<file path="src/rtl/mod_counter_if.sv">
// Control and status bundle for mod_counter. The master drives the count
// controls and the slave (the counter) returns its count and flags.
interface mod_counter_if #(
    parameter int unsigned WIDTH = 8
);
    logic             en;
    logic             up;
    logic             clear;
    logic             load;
    logic [WIDTH-1:0] preset;
    logic             ovf_clr;
    logic [WIDTH-1:0] out;
    logic             tc;
    logic             wrapped;
    logic             ovf;

    modport master (
        output en, up, clear, load, preset, ovf_clr,
        input  out, tc, wrapped, ovf
    );

    modport slave (
        input  en, up, clear, load, preset, ovf_clr,
        output out, tc, wrapped, ovf
    );
endinterface

</file>
<file path="src/rtl/mod_counter.sv">
// Up/down modulo-MODULUS counter with clear, preset load, wrap or saturate at
// the range ends, a registered wrap pulse and a sticky overflow flag.
module mod_counter #(
    parameter int unsigned WIDTH    = 8,
    parameter int unsigned MODULUS  = 256,
    parameter bit          SATURATE = 1'b0
) (
    input logic          clk,
    input logic          reset,
    mod_counter_if.slave bus
);
    localparam logic [WIDTH-1:0] MaxVal = WIDTH'(MODULUS - 1);

    logic [WIDTH-1:0] out_q, out_d;
    logic             wrapped_q, wrapped_d;
    logic             ovf_q, ovf_d;
    logic             ovf_set;
    logic             at_top, at_bot;

    assign at_top = (out_q == MaxVal);
    assign at_bot = (out_q == '0);

    always_comb begin
        out_d     = out_q;
        wrapped_d = 1'b0;
        ovf_set   = 1'b0;
        if (bus.clear) begin
            out_d = '0;
        end else if (bus.load) begin
            // Out-of-range presets clamp to the top of the range and flag it.
            if (bus.preset > MaxVal) begin
                out_d   = MaxVal;
                ovf_set = 1'b1;
            end else begin
                out_d = bus.preset;
            end
        end else if (bus.en) begin
            if (bus.up) begin
                if (at_top) begin
                    ovf_set = 1'b1;
                    if (!SATURATE) begin
                        out_d     = '0;
                        wrapped_d = 1'b1;
                    end
                end else begin
                    out_d = out_q + WIDTH'(1);
                end
            end else begin
                if (at_bot) begin
                    ovf_set = 1'b1;
                    if (!SATURATE) begin
                        out_d     = MaxVal;
                        wrapped_d = 1'b1;
                    end
                end else begin
                    out_d = out_q - WIDTH'(1);
                end
            end
        end
        // A set event on the same edge wins over the clear request.
        ovf_d = ovf_set | (ovf_q & ~bus.ovf_clr);
    end

    always_ff @(posedge clk or negedge reset) begin
        if (!reset) begin
            out_q     <= '0;
            wrapped_q <= 1'b0;
            ovf_q     <= 1'b0;
        end else begin
            out_q     <= out_d;
            wrapped_q <= wrapped_d;
            ovf_q     <= ovf_d;
        end
    end

    always_comb begin
        bus.out     = out_q;
        bus.wrapped = wrapped_q;
        bus.ovf     = ovf_q;
        bus.tc      = bus.en & ((bus.up & at_top) | (~bus.up & at_bot));
    end
endmodule

</file>
<file path="src/flat_wrapper.sv">
// flat-port wrapper written by rule: the top's interface ports become plain ports
module mod_counter_flat 
#(
    parameter int unsigned WIDTH    = 8,
    parameter int unsigned MODULUS  = 256,
    parameter bit          SATURATE = 1'b0
)
  (clk, reset, bus_en, bus_up, bus_clear, bus_load, bus_preset, bus_ovf_clr, bus_out, bus_tc, bus_wrapped, bus_ovf);
  mod_counter_if #(.WIDTH(WIDTH)) bus_i ();
  input logic clk;
  input logic reset;
  input wire logic [$bits(bus_i.en)-1:0] bus_en;
  input wire logic [$bits(bus_i.up)-1:0] bus_up;
  input wire logic [$bits(bus_i.clear)-1:0] bus_clear;
  input wire logic [$bits(bus_i.load)-1:0] bus_load;
  input wire logic [$bits(bus_i.preset)-1:0] bus_preset;
  input wire logic [$bits(bus_i.ovf_clr)-1:0] bus_ovf_clr;
  output wire logic [$bits(bus_i.out)-1:0] bus_out;
  output wire logic [$bits(bus_i.tc)-1:0] bus_tc;
  output wire logic [$bits(bus_i.wrapped)-1:0] bus_wrapped;
  output wire logic [$bits(bus_i.ovf)-1:0] bus_ovf;
  assign bus_i.en = bus_en;
  assign bus_i.up = bus_up;
  assign bus_i.clear = bus_clear;
  assign bus_i.load = bus_load;
  assign bus_i.preset = bus_preset;
  assign bus_i.ovf_clr = bus_ovf_clr;
  assign bus_out = bus_i.out;
  assign bus_tc = bus_i.tc;
  assign bus_wrapped = bus_i.wrapped;
  assign bus_ovf = bus_i.ovf;
  mod_counter #(.WIDTH(WIDTH), .MODULUS(MODULUS), .SATURATE(SATURATE)) u_core (.clk(clk), .reset(reset), .bus(bus_i));
endmodule
</file>
<file path="config.mk">
export PLATFORM = ihp-sg13g2
export DESIGN_NAME = mod_counter_flat
export DESIGN_NICKNAME = d
export VERILOG_FILES = /design/src/rtl/mod_counter_if.sv /design/src/rtl/mod_counter.sv /design/src/flat_wrapper.sv
export SDC_FILE = /design/constraint.sdc
export NUM_CORES = 1
export LEC_CHECK = 0
export BUFFER_PORTS_ARGS = -buffer_cell sg13g2_buf_2
export CAP_MARGIN = 40
export CELL_PAD_IN_SITES_DETAIL_PLACEMENT = 1
export CELL_PAD_IN_SITES_GLOBAL_PLACEMENT = 1
export CORE_AREA = 24 24 87 90
export CTS_CLUSTER_SIZE = 7
export DETAILED_ROUTE_END_ITERATION = 8
export DIE_AREA = 0 0 111 114
export PLACE_DENSITY = 0.65
export SLEW_MARGIN = 10
export SYNTH_ARGS = -nofsm -noshare
export SYNTH_HDL_FRONTEND = slang
export SYNTH_SLANG_ARGS = --single-unit
</file>
<file path="constraint.sdc">
create_clock -name clk -period 1.1 [get_ports clk]
set_input_delay 0.22 -clock clk [delete_from_list [all_inputs] [get_ports clk]]
set_output_delay 0.22 -clock clk [all_outputs]
set_load 0.02 [all_outputs]
</file>
==> metrics.md, run 1 <==
| Metric | Value |
|---|---|
| Max-fanout violation count | `0` |
| Setup WS post-layout | `-134 ps` |
| Comb power frac | `between 15 and 20%` |
| Crit Path Category | `flip-flop to primary output` |
| Clock share of power | `~17%` |
| Main synth FF type | `dfrbpq_1` |
| Share of power burned in registers | `63.3%` |
| Die Area | `12700 um2` |
| Utilization after layout | `42.3%` |
| Dpl hpwl | `2630 um` |
| Wire length on Metal3 | `1350 um` |
| Routability cong. | `0.496` |
| Final hold vios | `0` |
| Global-route wire length before repair | `~5200 um` |
| Via density | `5.70` |
| GRT overflow | `0` |
| Clock skew | `0.751 ps` |
| Buffers on Ports | `25` |
| Total power per unit cell area | `525 nW/um2` |
| Io pins | `26` |
| Top post-synthesis cells by count | `dfrbpq_1 (10), nand2_1 (9), o21ai_1 (8)` |
| Final cell count without fillers | `128` |
| Synth area leaders | `dfrbpq_1 (41%), o21ai_1 (6.0%), nand2_1 (5.4%)` |
| Crit start category | `flip-flop` |
| Cell internal pwr | `0.659 mW` |
| CTS max path bufs | `2` |
| Hold Buf Count CTS | `0` |
| Final slew viol count | `0` |
| Ratio of final minimum period to clock period | `112%` |
| Critical Path Sink Type | `primary output` |
| Diode count | `0` |
| Post-route antenna net violation count | `0` |
| Routed WL per cell | `25.5 um` |
| CTS sink count | `10` |
| Static Leakage | `129 nW` |
| Max cap viols | `0` |
| Core ar. | `3800 um2` |
| Relative slew slack | `between 90% and 100%` |
| Metal3 Use GR | `between 5 and 6%` |
| Placed cell count | `118` |
| Initial antenna violation count | `0` |
| Seq cells post-synth | `10` |
| Post-synth top area share | `40.6%` |
| Gr usage total | `3.80%` |
| Clock slew at reported path FFs | `60 ps` |
| Tot Pwr | `0.844 mW` |
| Die Span Y | `114 um` |
| Later-pin clock latency in the skew report | `160 ps` |
| Status | `finished, violations left` |
| TritonCTS clock tree | `done` |
| Tapcells | `0` |
| Req. time, crit path | `880 ps` |
| Largest area contributor in the netlist | `dfrbpq_1` |
| Cell area after synthesis | `approximately 1200 um2` |
| Effective utilization at floorplan | `between 30% and 40%` |
| GRT Metal4 Usage | `0%` |
| CTS H-Tree Depth | `1` |
| WHS | `around 200 ps` |
| Clk root buf | `buf_2` |
| Die width | `111 um` |
| Max frequency | `810 MHz` |
| Final setup violation count | `1` |
| Yosys warns | `1` |
| Syn Area/Cell | `15.1 um2` |
| Drc violations | `0` |
| Routed wire length | `3260 um` |
| Data arrival, critical path | `slightly above 1000 ps` |
| Syn_nets | `between 90 and 100` |
| Sw Pwr | `0.185 mW` |
| RSZ-0062 raised after global routing | `yes` |
| Peak supply drop | `approximately 3.7 mV` |
| Drt initial violations | `55` |
| Routed length on Metal4 | `between 50 and 60 um` |
| Layout Area Growth over Synthesis | `33.2%` |
| Failing checks | `negative setup slack` |
| Rows | `16` |
| Top-count cell post-synth | `dfrbpq_1` |
| Register area share after synthesis | `40.6%` |
| Crit-path max FO | `3` |
| Switching Share | `21.9%` |
| HP Class | `primary input to flip-flop` |
| Metal2 WL | `around 1900 um` |
| Min Tclk post-route | `1230 ps` |
| Count of cell types in the netlist | `25` |
| GRT Max-Usage Layer | `Metal2` |
| Filler Cell Count | `298` |
| Share of cells above drive strength 1 | `28.9%` |
| Routed vias | `730` |
| CTS Buf Count | `3` |
| Largest net degree at the start of global routing | `9` |
| Metal2 Use GR | `10.5%` |
| Vias in the first global route | `761` |
| Worst-Margin Slew | `181 ps` |
| Nets | `144` |
| Syn Inst Count | `80` |
| TritonRoute pass-1 iters | `4` |
-- power by group through the flow --
stage / registers [mW] / clock network (mW) / logic (mW)
after floorplan: 0.560 / 0 / 0.0675
after global placement: 0.544 / 0 / 0.153
after detailed placement: 0.545 / 0 / 0.156
after CTS: 0.533 / 0.152 / 0.165
after global routing: 0.536 / 0.165 / 0.184
final: 0.534 / 0.144 / 0.166
-- cell families after synthesis --
family                    count (synthesis)  synth area share (%)
and+or+nand+nor                          43                  34.6
AOI/OAI and AO/OA                        17                  13.5
DFF                                      10                  40.6
xor gates and xnor gates                  4                  4.81
buffers and inverters                     4                  3.46
muxes                                     2                  3.01
-- through the flow --
step / worst slack (ps) / setup TNS [ps] / cell area, um2
after global placement: -42.9 / -47.6 / 1520
after detailed placement: -72.9 / -126 / 1520
after floorplan: -76.2 / -134 / 1210
after CTS: -170 / -256 / 1620
final: -134 / -134 / 1610
after global routing: -255 / -340 / 1610
-- cell type report --
| type | instances | area, um2 | share of cell area, % |
|---|---|---|---|
| Clock buffer | 4 | 34.5 | 2.14 |
| Inverter | 2 | 10.9 | 0.677 |
| Multi-Input combinational cell | 66 | 682 | 42.4 |
| Sequential cell | 10 | 495 | 30.8 |
| Timing Repair Buffer | 46 | 385 | 23.9 |
-- worst paths after layout --
path	slack, ps	depth (start not counted)	start	end
setup / recovery	-130	4	u_core.bus.out[1]$_DFFE_PN0P_	bus_tc
hold / removal	200	2	bus_clear	u_core.bus.out[0]$_DFFE_PN0P_
setup reg to reg	40	6	u_core.bus.out[0]$_DFFE_PN0P_	u_core.bus.out[5]$_DFFE_PN0P_
hold reg to reg	350	2	u_core.bus.ovf$_DFF_PN0_	u_core.bus.ovf$_DFF_PN0_
max in group asynchronous	600	2	reset	u_core.bus.ovf$_DFF_PN0_
min in group asynchronous	280	1	reset	u_core.bus.out[1]$_DFFE_PN0P_
-- repair_timing --
action	CTS	global route
resized for setup	2	2
cloned	0	0
setup buffers	8	2
endpoints found under the setup margin	1	6
pin swaps	3	2
-- worst max-delay path, stage by stage, from the launching register on --
cell and delay [ps]:
dfrbpq_2 200, and4_2 180, nand4_1 140, o21ai_1 180, buf_2 150
-- cells in the final DEF, fill, tap and decap left out --
cell      instances
inv_1             2
mux2_1            2
dfrbpq_2          3
a21o_1            1
a22oi_1           3
nor4_1            1
xnor2_1           1
and4_1            1
nor4_2            1
nor3_2            1
nand2_1           9
buf_1            19
nor2b_1           4
a21oi_1           5
nand3b_1          2
and2_1            3
and4_2            1
dfrbpq_1          7
buf_2            31
o21ai_1           8
nand4_1           3
nand3_1           3
nor3_1            3
nor2_1            7
xor2_1            3
or4_1             1
and3_1            3
-- per-layer routing --
layer   up-vias  part of all wire, %
Metal5        -                0.061
Metal4        2                  1.7
Metal3       12                   41
Metal2      321                   57
Metal1      395                    -
-- state kept, by name, indices dropped and copies added (netlist names) --
| register | count |
|---|---|
| u_core.bus.out | 8 |
| u_core.bus.ovf | 1 |
| u_core.bus.wrapped | 1 |
Power figures use the tool's default switching activity.
==> run 2: changes to the inputs <==
- GPL_TIMING_DRIVEN: default -> 0
- SETUP_SLACK_MARGIN: default -> 0.2
==> run 2 against run 1 <==
Effect of this change:
- the flow still finishes with violations (negative setup slack)
- clock power up 6%
- global-route usage up 0.39 points
- combinational power up 21%
- die area unchanged
- first-iteration DRC count up 7.3%
- maximum frequency down 2.0%
- count of clock-buffer cells in the layout unchanged
==> metrics.md, run 2 (synthesized netlist as in run 1, its figures left out) <==
| Metric | Value |
|---|---|
| Utilization after layout | `46.8%` |
| Final cell count without fillers | `136` |
| Reg-to-reg slack, setup | `-150 ps` |
| Final slew viol count | `0` |
| Share of power burned in registers | `around 60%` |
| Crit Path Category | `flip-flop to primary output` |
| Failing checks | `negative setup slack` |
| Core ar. | `between 3000 and 4000 um2` |
| Hold Buf Count CTS | `0` |
| Most common library cell in the layout ignoring fill and taps | `buf_2` |
| R2R depth | `11` |
| Clk root buf | `buf_2` |
| CTS Buf Count | `3` |
| Diode count | `0` |
| Max-fanout violation count | `0` |
| Crit-path max FO | `3` |
| Buffers on Ports | `25` |
| Hold Path Sink | `u_core.bus.out[0]$_DFFE_PN0P_` |
| Min Tclk post-route | `1260 ps` |
| TritonCTS clock tree | `done` |
| Slowest CP cell | `nor4_2` |
| Initial antenna violation count | `0` |
| Max cap viols | `0` |
| Share of cells above drive strength 1 | `between 30% and 40%` |
| Crit-path max cell delay | `210 ps` |
| Filler Cell Count | `279` |
| Layout Area Growth over Synthesis | `47.4%` |
| Placed cell count | `109` |
| Worst-Margin Slew | `roughly 260 ps` |
| Most frequent cells in the layout | `buf_2 (33), buf_1 (20), nand2_1 (9)` |
| Req. time, crit path | `880 ps` |
| Routability cong. | `0.514` |
| Clock skew | `17.0 ps` |
| Comb power frac | `22.6%` |
| Post-route antenna net violation count | `0` |
| CTS max path bufs | `2` |
| Metal2 WL | `around 2100 um` |
| Routed length on Metal4 | `113 um` |
| RSZ-0062 raised after global routing | `yes` |
| Tapcells | `0` |
| Critical Path Most Common Cell | `buf_2` |
| HP Start | `bus_clear` |
| Later-pin clock latency in the skew report | `170 ps` |
| Switching Share | `22.9%` |
| Crit start category | `flip-flop` |
| GRT overflow | `0` |
| Vias in the first global route | `between 800 and 900` |
| WHS | `206 ps` |
| Static Leakage | `approximately 120 nW` |
| TritonRoute pass-1 iters | `4` |
| Hold Path Depth | `2` |
| Routed wire length | `between 3000 and 4000 um` |
| Die Area | `12700 um2` |
| Clock slew at reported path FFs | `60 ps` |
| Via density | `around 5.7` |
| Ratio of final minimum period to clock period | `114%` |
| Total power per unit cell area | `~500 nW/um2` |
| Critical Path Sink Type | `primary output` |
| Routed WL per cell | `27.1 um` |
| Data arrival, critical path | `1040 ps` |
| Cell internal pwr | `0.686 mW` |
| Tot Pwr | `approximately 0.89 mW` |
| Clock share of power | `17.1%` |
| Top sig layer | `Metal4` |
| HP Class | `primary input to flip-flop` |
| Drc violations | `0` |
| Die width | `roughly 110 um` |
| Effective utilization at floorplan | `between 30% and 40%` |
| Gr usage total | `4.19%` |
| Relative slew slack | `between 80 and 90%` |
| Largest register FFs | `8` |
| Worst path cell trace | `buf_2, nor4_2, nand4_1, o21ai_1, buf_2` |
| Final hold vios | `0` |
| Dpl hpwl | `between 2000 and 3000 um` |
| Drt initial violations | `59` |
| Max frequency | `794 MHz` |
| Io pins | `26` |
| Sw Pwr | `0.204 mW` |
| Setup WS post-layout | `-159 ps` |
| Global-route wire length before repair | `between 5000 and 6000 um` |
| Die Span Y | `114 um` |
| Peak supply drop | `3.46 mV` |
| Wire length on Metal3 | `1460 um` |
| Largest net degree at the start of global routing | `9` |
| CTS sink count | `10` |
| Status | `finished, violations left` |
| CTS H-Tree Depth | `1` |
| Routed vias | `775` |
| Rows | `16` |
| RR Startpoint | `u_core.bus.out[3]$_DFFE_PN0P_` |
| Final setup violation count | `3` |
| Nets | `152` |
| End of the worst register-to-register path | `u_core.bus.out[6]$_DFFE_PN0P_` |
-- run 2: cell types whose count changed in the layout (fill, tap and decap cells not counted), sizes merged --
cell	before	now
buf	50	58
-- run 2: cell type report --
class	instances	area (um2)	share of cell area, %
Clock buffer	4	34.5	1.94
Multi-Input combinational cell	66	706	39.7
Timing Repair Buffer	52	497	28.0
Sequential cell	10	499	28.1
Inverter	2	10.9	0.612
Buffer	2	30.8	1.73
-- run 2: stage by stage --
stage                     setup TNS [ps]  area [um2]  worst slack [ps]
after floorplan                     -134        1210             -76.2
after detailed placement            -480        1470              -242
after global placement              -463        1440              -237
final                               -314        1780              -159
after CTS                           -248        1710              -156
after global routing                -598        1780              -247
-- run 2: repair_timing --
item	in CTS	in global routing
endpoints found under the setup margin	8	12
setup buffers	21	2
pin swaps	9	6
gates resized for setup	12	9
cloned	0	0
-- run 2: worst max path at each step --
stage	startpoint	endpoint	slack, ps
2_1_floorplan	u_core.bus.out[0]$_DFFE_PN0P_	u_core.bus.ovf$_DFF_PN0_	-80
3_3_place_gp	bus_up	bus_tc	-240
3_5_place_dp	bus_up	bus_tc	-240
4_1_cts	u_core.bus.out[3]$_DFFE_PN0P_	bus_tc	-160
5_1_grt	u_core.bus.out[3]$_DFFE_PN0P_	u_core.bus.out[6]$_DFFE_PN0P_	-250
6_report	u_core.bus.out[0]$_DFFE_PN0P_	bus_tc	-160
-- run 2: power groups by stage --
stage / Combinational [mW] / Clock, mW / Sequential (mW)
6_report: 0.201 / 0.152 / 0.537
5_1_grt: 0.221 / 0.177 / 0.538
4_1_cts: 0.181 / 0.160 / 0.535
3_5_place_dp: 0.148 / 0 / 0.548
3_3_place_gp: 0.139 / 0 / 0.550
2_1_floorplan: 0.0675 / 0 / 0.560
-- run 2: worst max-delay path: cells and delay by family, from the launching register on --
family | cells | cell delay, ps
AND/OR/NAND/NOR | 2 | 360
flip-flops | 1 | 200
AO/OA/AOI/OAI | 1 | 90
buffers and inverters | 2 | 220
-- run 2: per-layer routing --
layer / vias to the layer above / GRT usage (%)
Metal1: 408 / -
Metal2: 350 / 11.9
Metal3: 17 / 5.71
Metal4: 0 / 0
Metal5: - / 0
==> run 3: changes to the inputs <==
- CTS_BUF_LIST: default -> sg13g2_buf_8 sg13g2_buf_16
==> run 3 against run 2 <==
Effect of this change:
- the flow still finishes with violations (negative setup slack)
- worst setup slack gained 56 ps
- global-route usage down 0.16 points
- sequential power rose by 0.9%
- utilization increased by 0.095 points
- flip-flop and latch count is the same
- worst hold slack gained 42 ps
==> metrics.md, run 3 (synthesized netlist as in run 1, its figures left out) <==
| Metric | Value |
|---|---|
| Slowest CP cell | `dfrbpq_2` |
| Clock slew at reported path FFs | `20 ps` |
| Crit-path max FO | `2` |
| Clk root buf | `buf_8` |
| Dpl hpwl | `2570 um` |
| CTS H-Tree Depth | `1` |
| Req. time, crit path | `880 ps` |
| WHS | `248 ps` |
| Rows | `16` |
| Drc violations | `0` |
| Peak supply drop | `4.33 mV` |
| Drt initial violations | `46` |
| Routed length on Metal4 | `~33 um` |
| Crit start category | `flip-flop` |
| Data arrival, critical path | `about 1000 ps` |
| Critical Path Start | `u_core.bus.out[0]$_DFFE_PN0P_` |
| Die Span Y | `around 110 um` |
| Hold Path Sink | `u_core.bus.out[0]$_DFFE_PN0P_` |
| Ratio of final minimum period to clock period | `109%` |
| Worst path cell trace | `and4_2, nand4_1, o21ai_1, buf_2` |
| RR Startpoint | `u_core.bus.out[0]$_DFFE_PN0P_` |
| Final hold vios | `0` |
| Hold Buf Count CTS | `0` |
| Status | `finished, violations left` |
| Tot Pwr | `1.05 mW` |
| Pre-CTS setup slack | `-242 ps` |
| Post-route antenna net violation count | `0` |
| Most frequent cells in the layout | `buf_2 (28), buf_1 (12), nand2_1 (9)` |
| HP Start | `bus_clear` |
| Wire length on Metal3 | `between 1000 and 1500 um` |
| Final slew viol count | `0` |
| Via density | `5.80` |
| Static Leakage | `125 nW` |
| Io pins | `26` |
| Largest register FFs | `8` |
| Placed cell count | `between 100 and 150` |
| Clock skew | `5.64 ps` |
| Utilization after layout | `46.9%` |
| Effective utilization at floorplan | `roughly a third` |
| Die width | `111 um` |
| Routed wire length | `about 3600 um` |
| Nets | `~140` |
| Initial antenna violation count | `0` |
| TritonCTS clock tree | `done` |
| CTS Buf Count | `3` |
| Crit-path max cell delay | `200 ps` |
| Buffers on Ports | `25` |
| Core ar. | `about 3800 um2` |
| Crit Path Category | `flip-flop to primary output` |
| Multi-input gate area | `700 um2` |
| Max cap viols | `0` |
| Max-fanout violation count | `0` |
| Diode count | `0` |
| Global-route wire length before repair | `5420 um` |
| GRT overflow | `0` |
| Final cell count without fillers | `128` |
| Hold Path Depth | `2` |
| CTS max path bufs | `2` |
| Relative slew slack | `89.4%` |
| Share of cells above drive strength 1 | `37.5%` |
| Filler Cell Count | `278` |
| RSZ-0062 raised after global routing | `yes` |
| Failing checks | `negative setup slack` |
| Routability cong. | `0.514` |
| Metal2 WL | `2130 um` |
| Most common library cell in the layout ignoring fill and taps | `buf_2` |
| HP Class | `primary input to flip-flop` |
| Tapcells | `0` |
| Critical Path Sink Type | `primary output` |
| Min Tclk post-route | `1200 ps` |
| Max frequency | `about 830 MHz` |
| Routed vias | `743` |
| End of the worst register-to-register path | `u_core.bus.out[6]$_DFFE_PN0P_` |
| Gr usage total | `4.03%` |
| Layout Area Growth over Synthesis | `47.7%` |
| Vias in the first global route | `between 700 and 800` |
| TritonRoute pass-1 iters | `4` |
| Routed WL per cell | `~28 um` |
| Reg-to-reg slack, setup | `-80 ps` |
| Total power per unit cell area | `around 600 nW/um2` |
| Setup WS post-layout | `-104 ps` |
| CTS sink count | `10` |
| Worst-Margin Slew | `267 ps` |
| Largest net degree at the start of global routing | `9` |
| Final setup violation count | `2` |
| Storage cell area | `approximately 500 um2` |
| Later-pin clock latency in the skew report | `130 ps` |
| R2R depth | `9` |
| Die Area | `12700 um2` |
## run 3: power by group
| part | total [mW] | internal (mW) | switching (mW) |
|---|---|---|---|
| clock | 0.310 | 0.204 | 0.106 |
| sequential | 0.542 | 0.525 | 0.0171 |
| combinational | 0.195 | 0.0986 | 0.0959 |
| total | 1.05 | 0.827 | 0.219 |
## run 3: timing repair
item | in CTS | in global routing
setup buffers | 15 | 0
setup endpoints to repair | 8 | 11
resized for setup | 10 | 10
pin swaps | 5 | 6
## run 3: worst max-delay path by stage
stage | endpoint | slack, ps | depth (start not counted)
finish | bus_tc | -100 | 4
global route | u_core.bus.out[6]$_DFFE_PN0P_ | -150 | 9
CTS | bus_tc | -90 | 4
detailed placement | bus_tc | -240 | 5
global placement | bus_tc | -240 | 5
floorplan | u_core.bus.ovf$_DFF_PN0_ | -80 | 4
## run 3: critical path: cells and delay by family, from the launching register on
family                 cells  cell delay (ps)
AND/OR/NAND/NOR            2              340
AO/OA/AOI/OAI              1              180
buffers and inverters      1              140
flip-flops                 1              200
## run 3: final cells by class
type | instances | area share [%]
multi-input combinational | 66 | 39.3
clock buffer | 3 | 3.97
sequential | 10 | 28.0
inverter | 2 | 0.611
clock inverter | 1 | 0.305
buffer | 2 | 1.73
timing repair buffer | 44 | 26.1
## run 3: routing by layer
metal,part of all wire [%],global-route usage [%]
Metal2,60,11.2
Metal4,0.92,0
Metal3,39,5.66
Metal5,0,0
## run 3: through the flow
step	cell area (um2)	setup TNS (ps)
detailed placement	1470	-480
global placement	1440	-463
global route	1780	-310
finish	1780	-181
floorplan	1210	-134
CTS	1710	-118
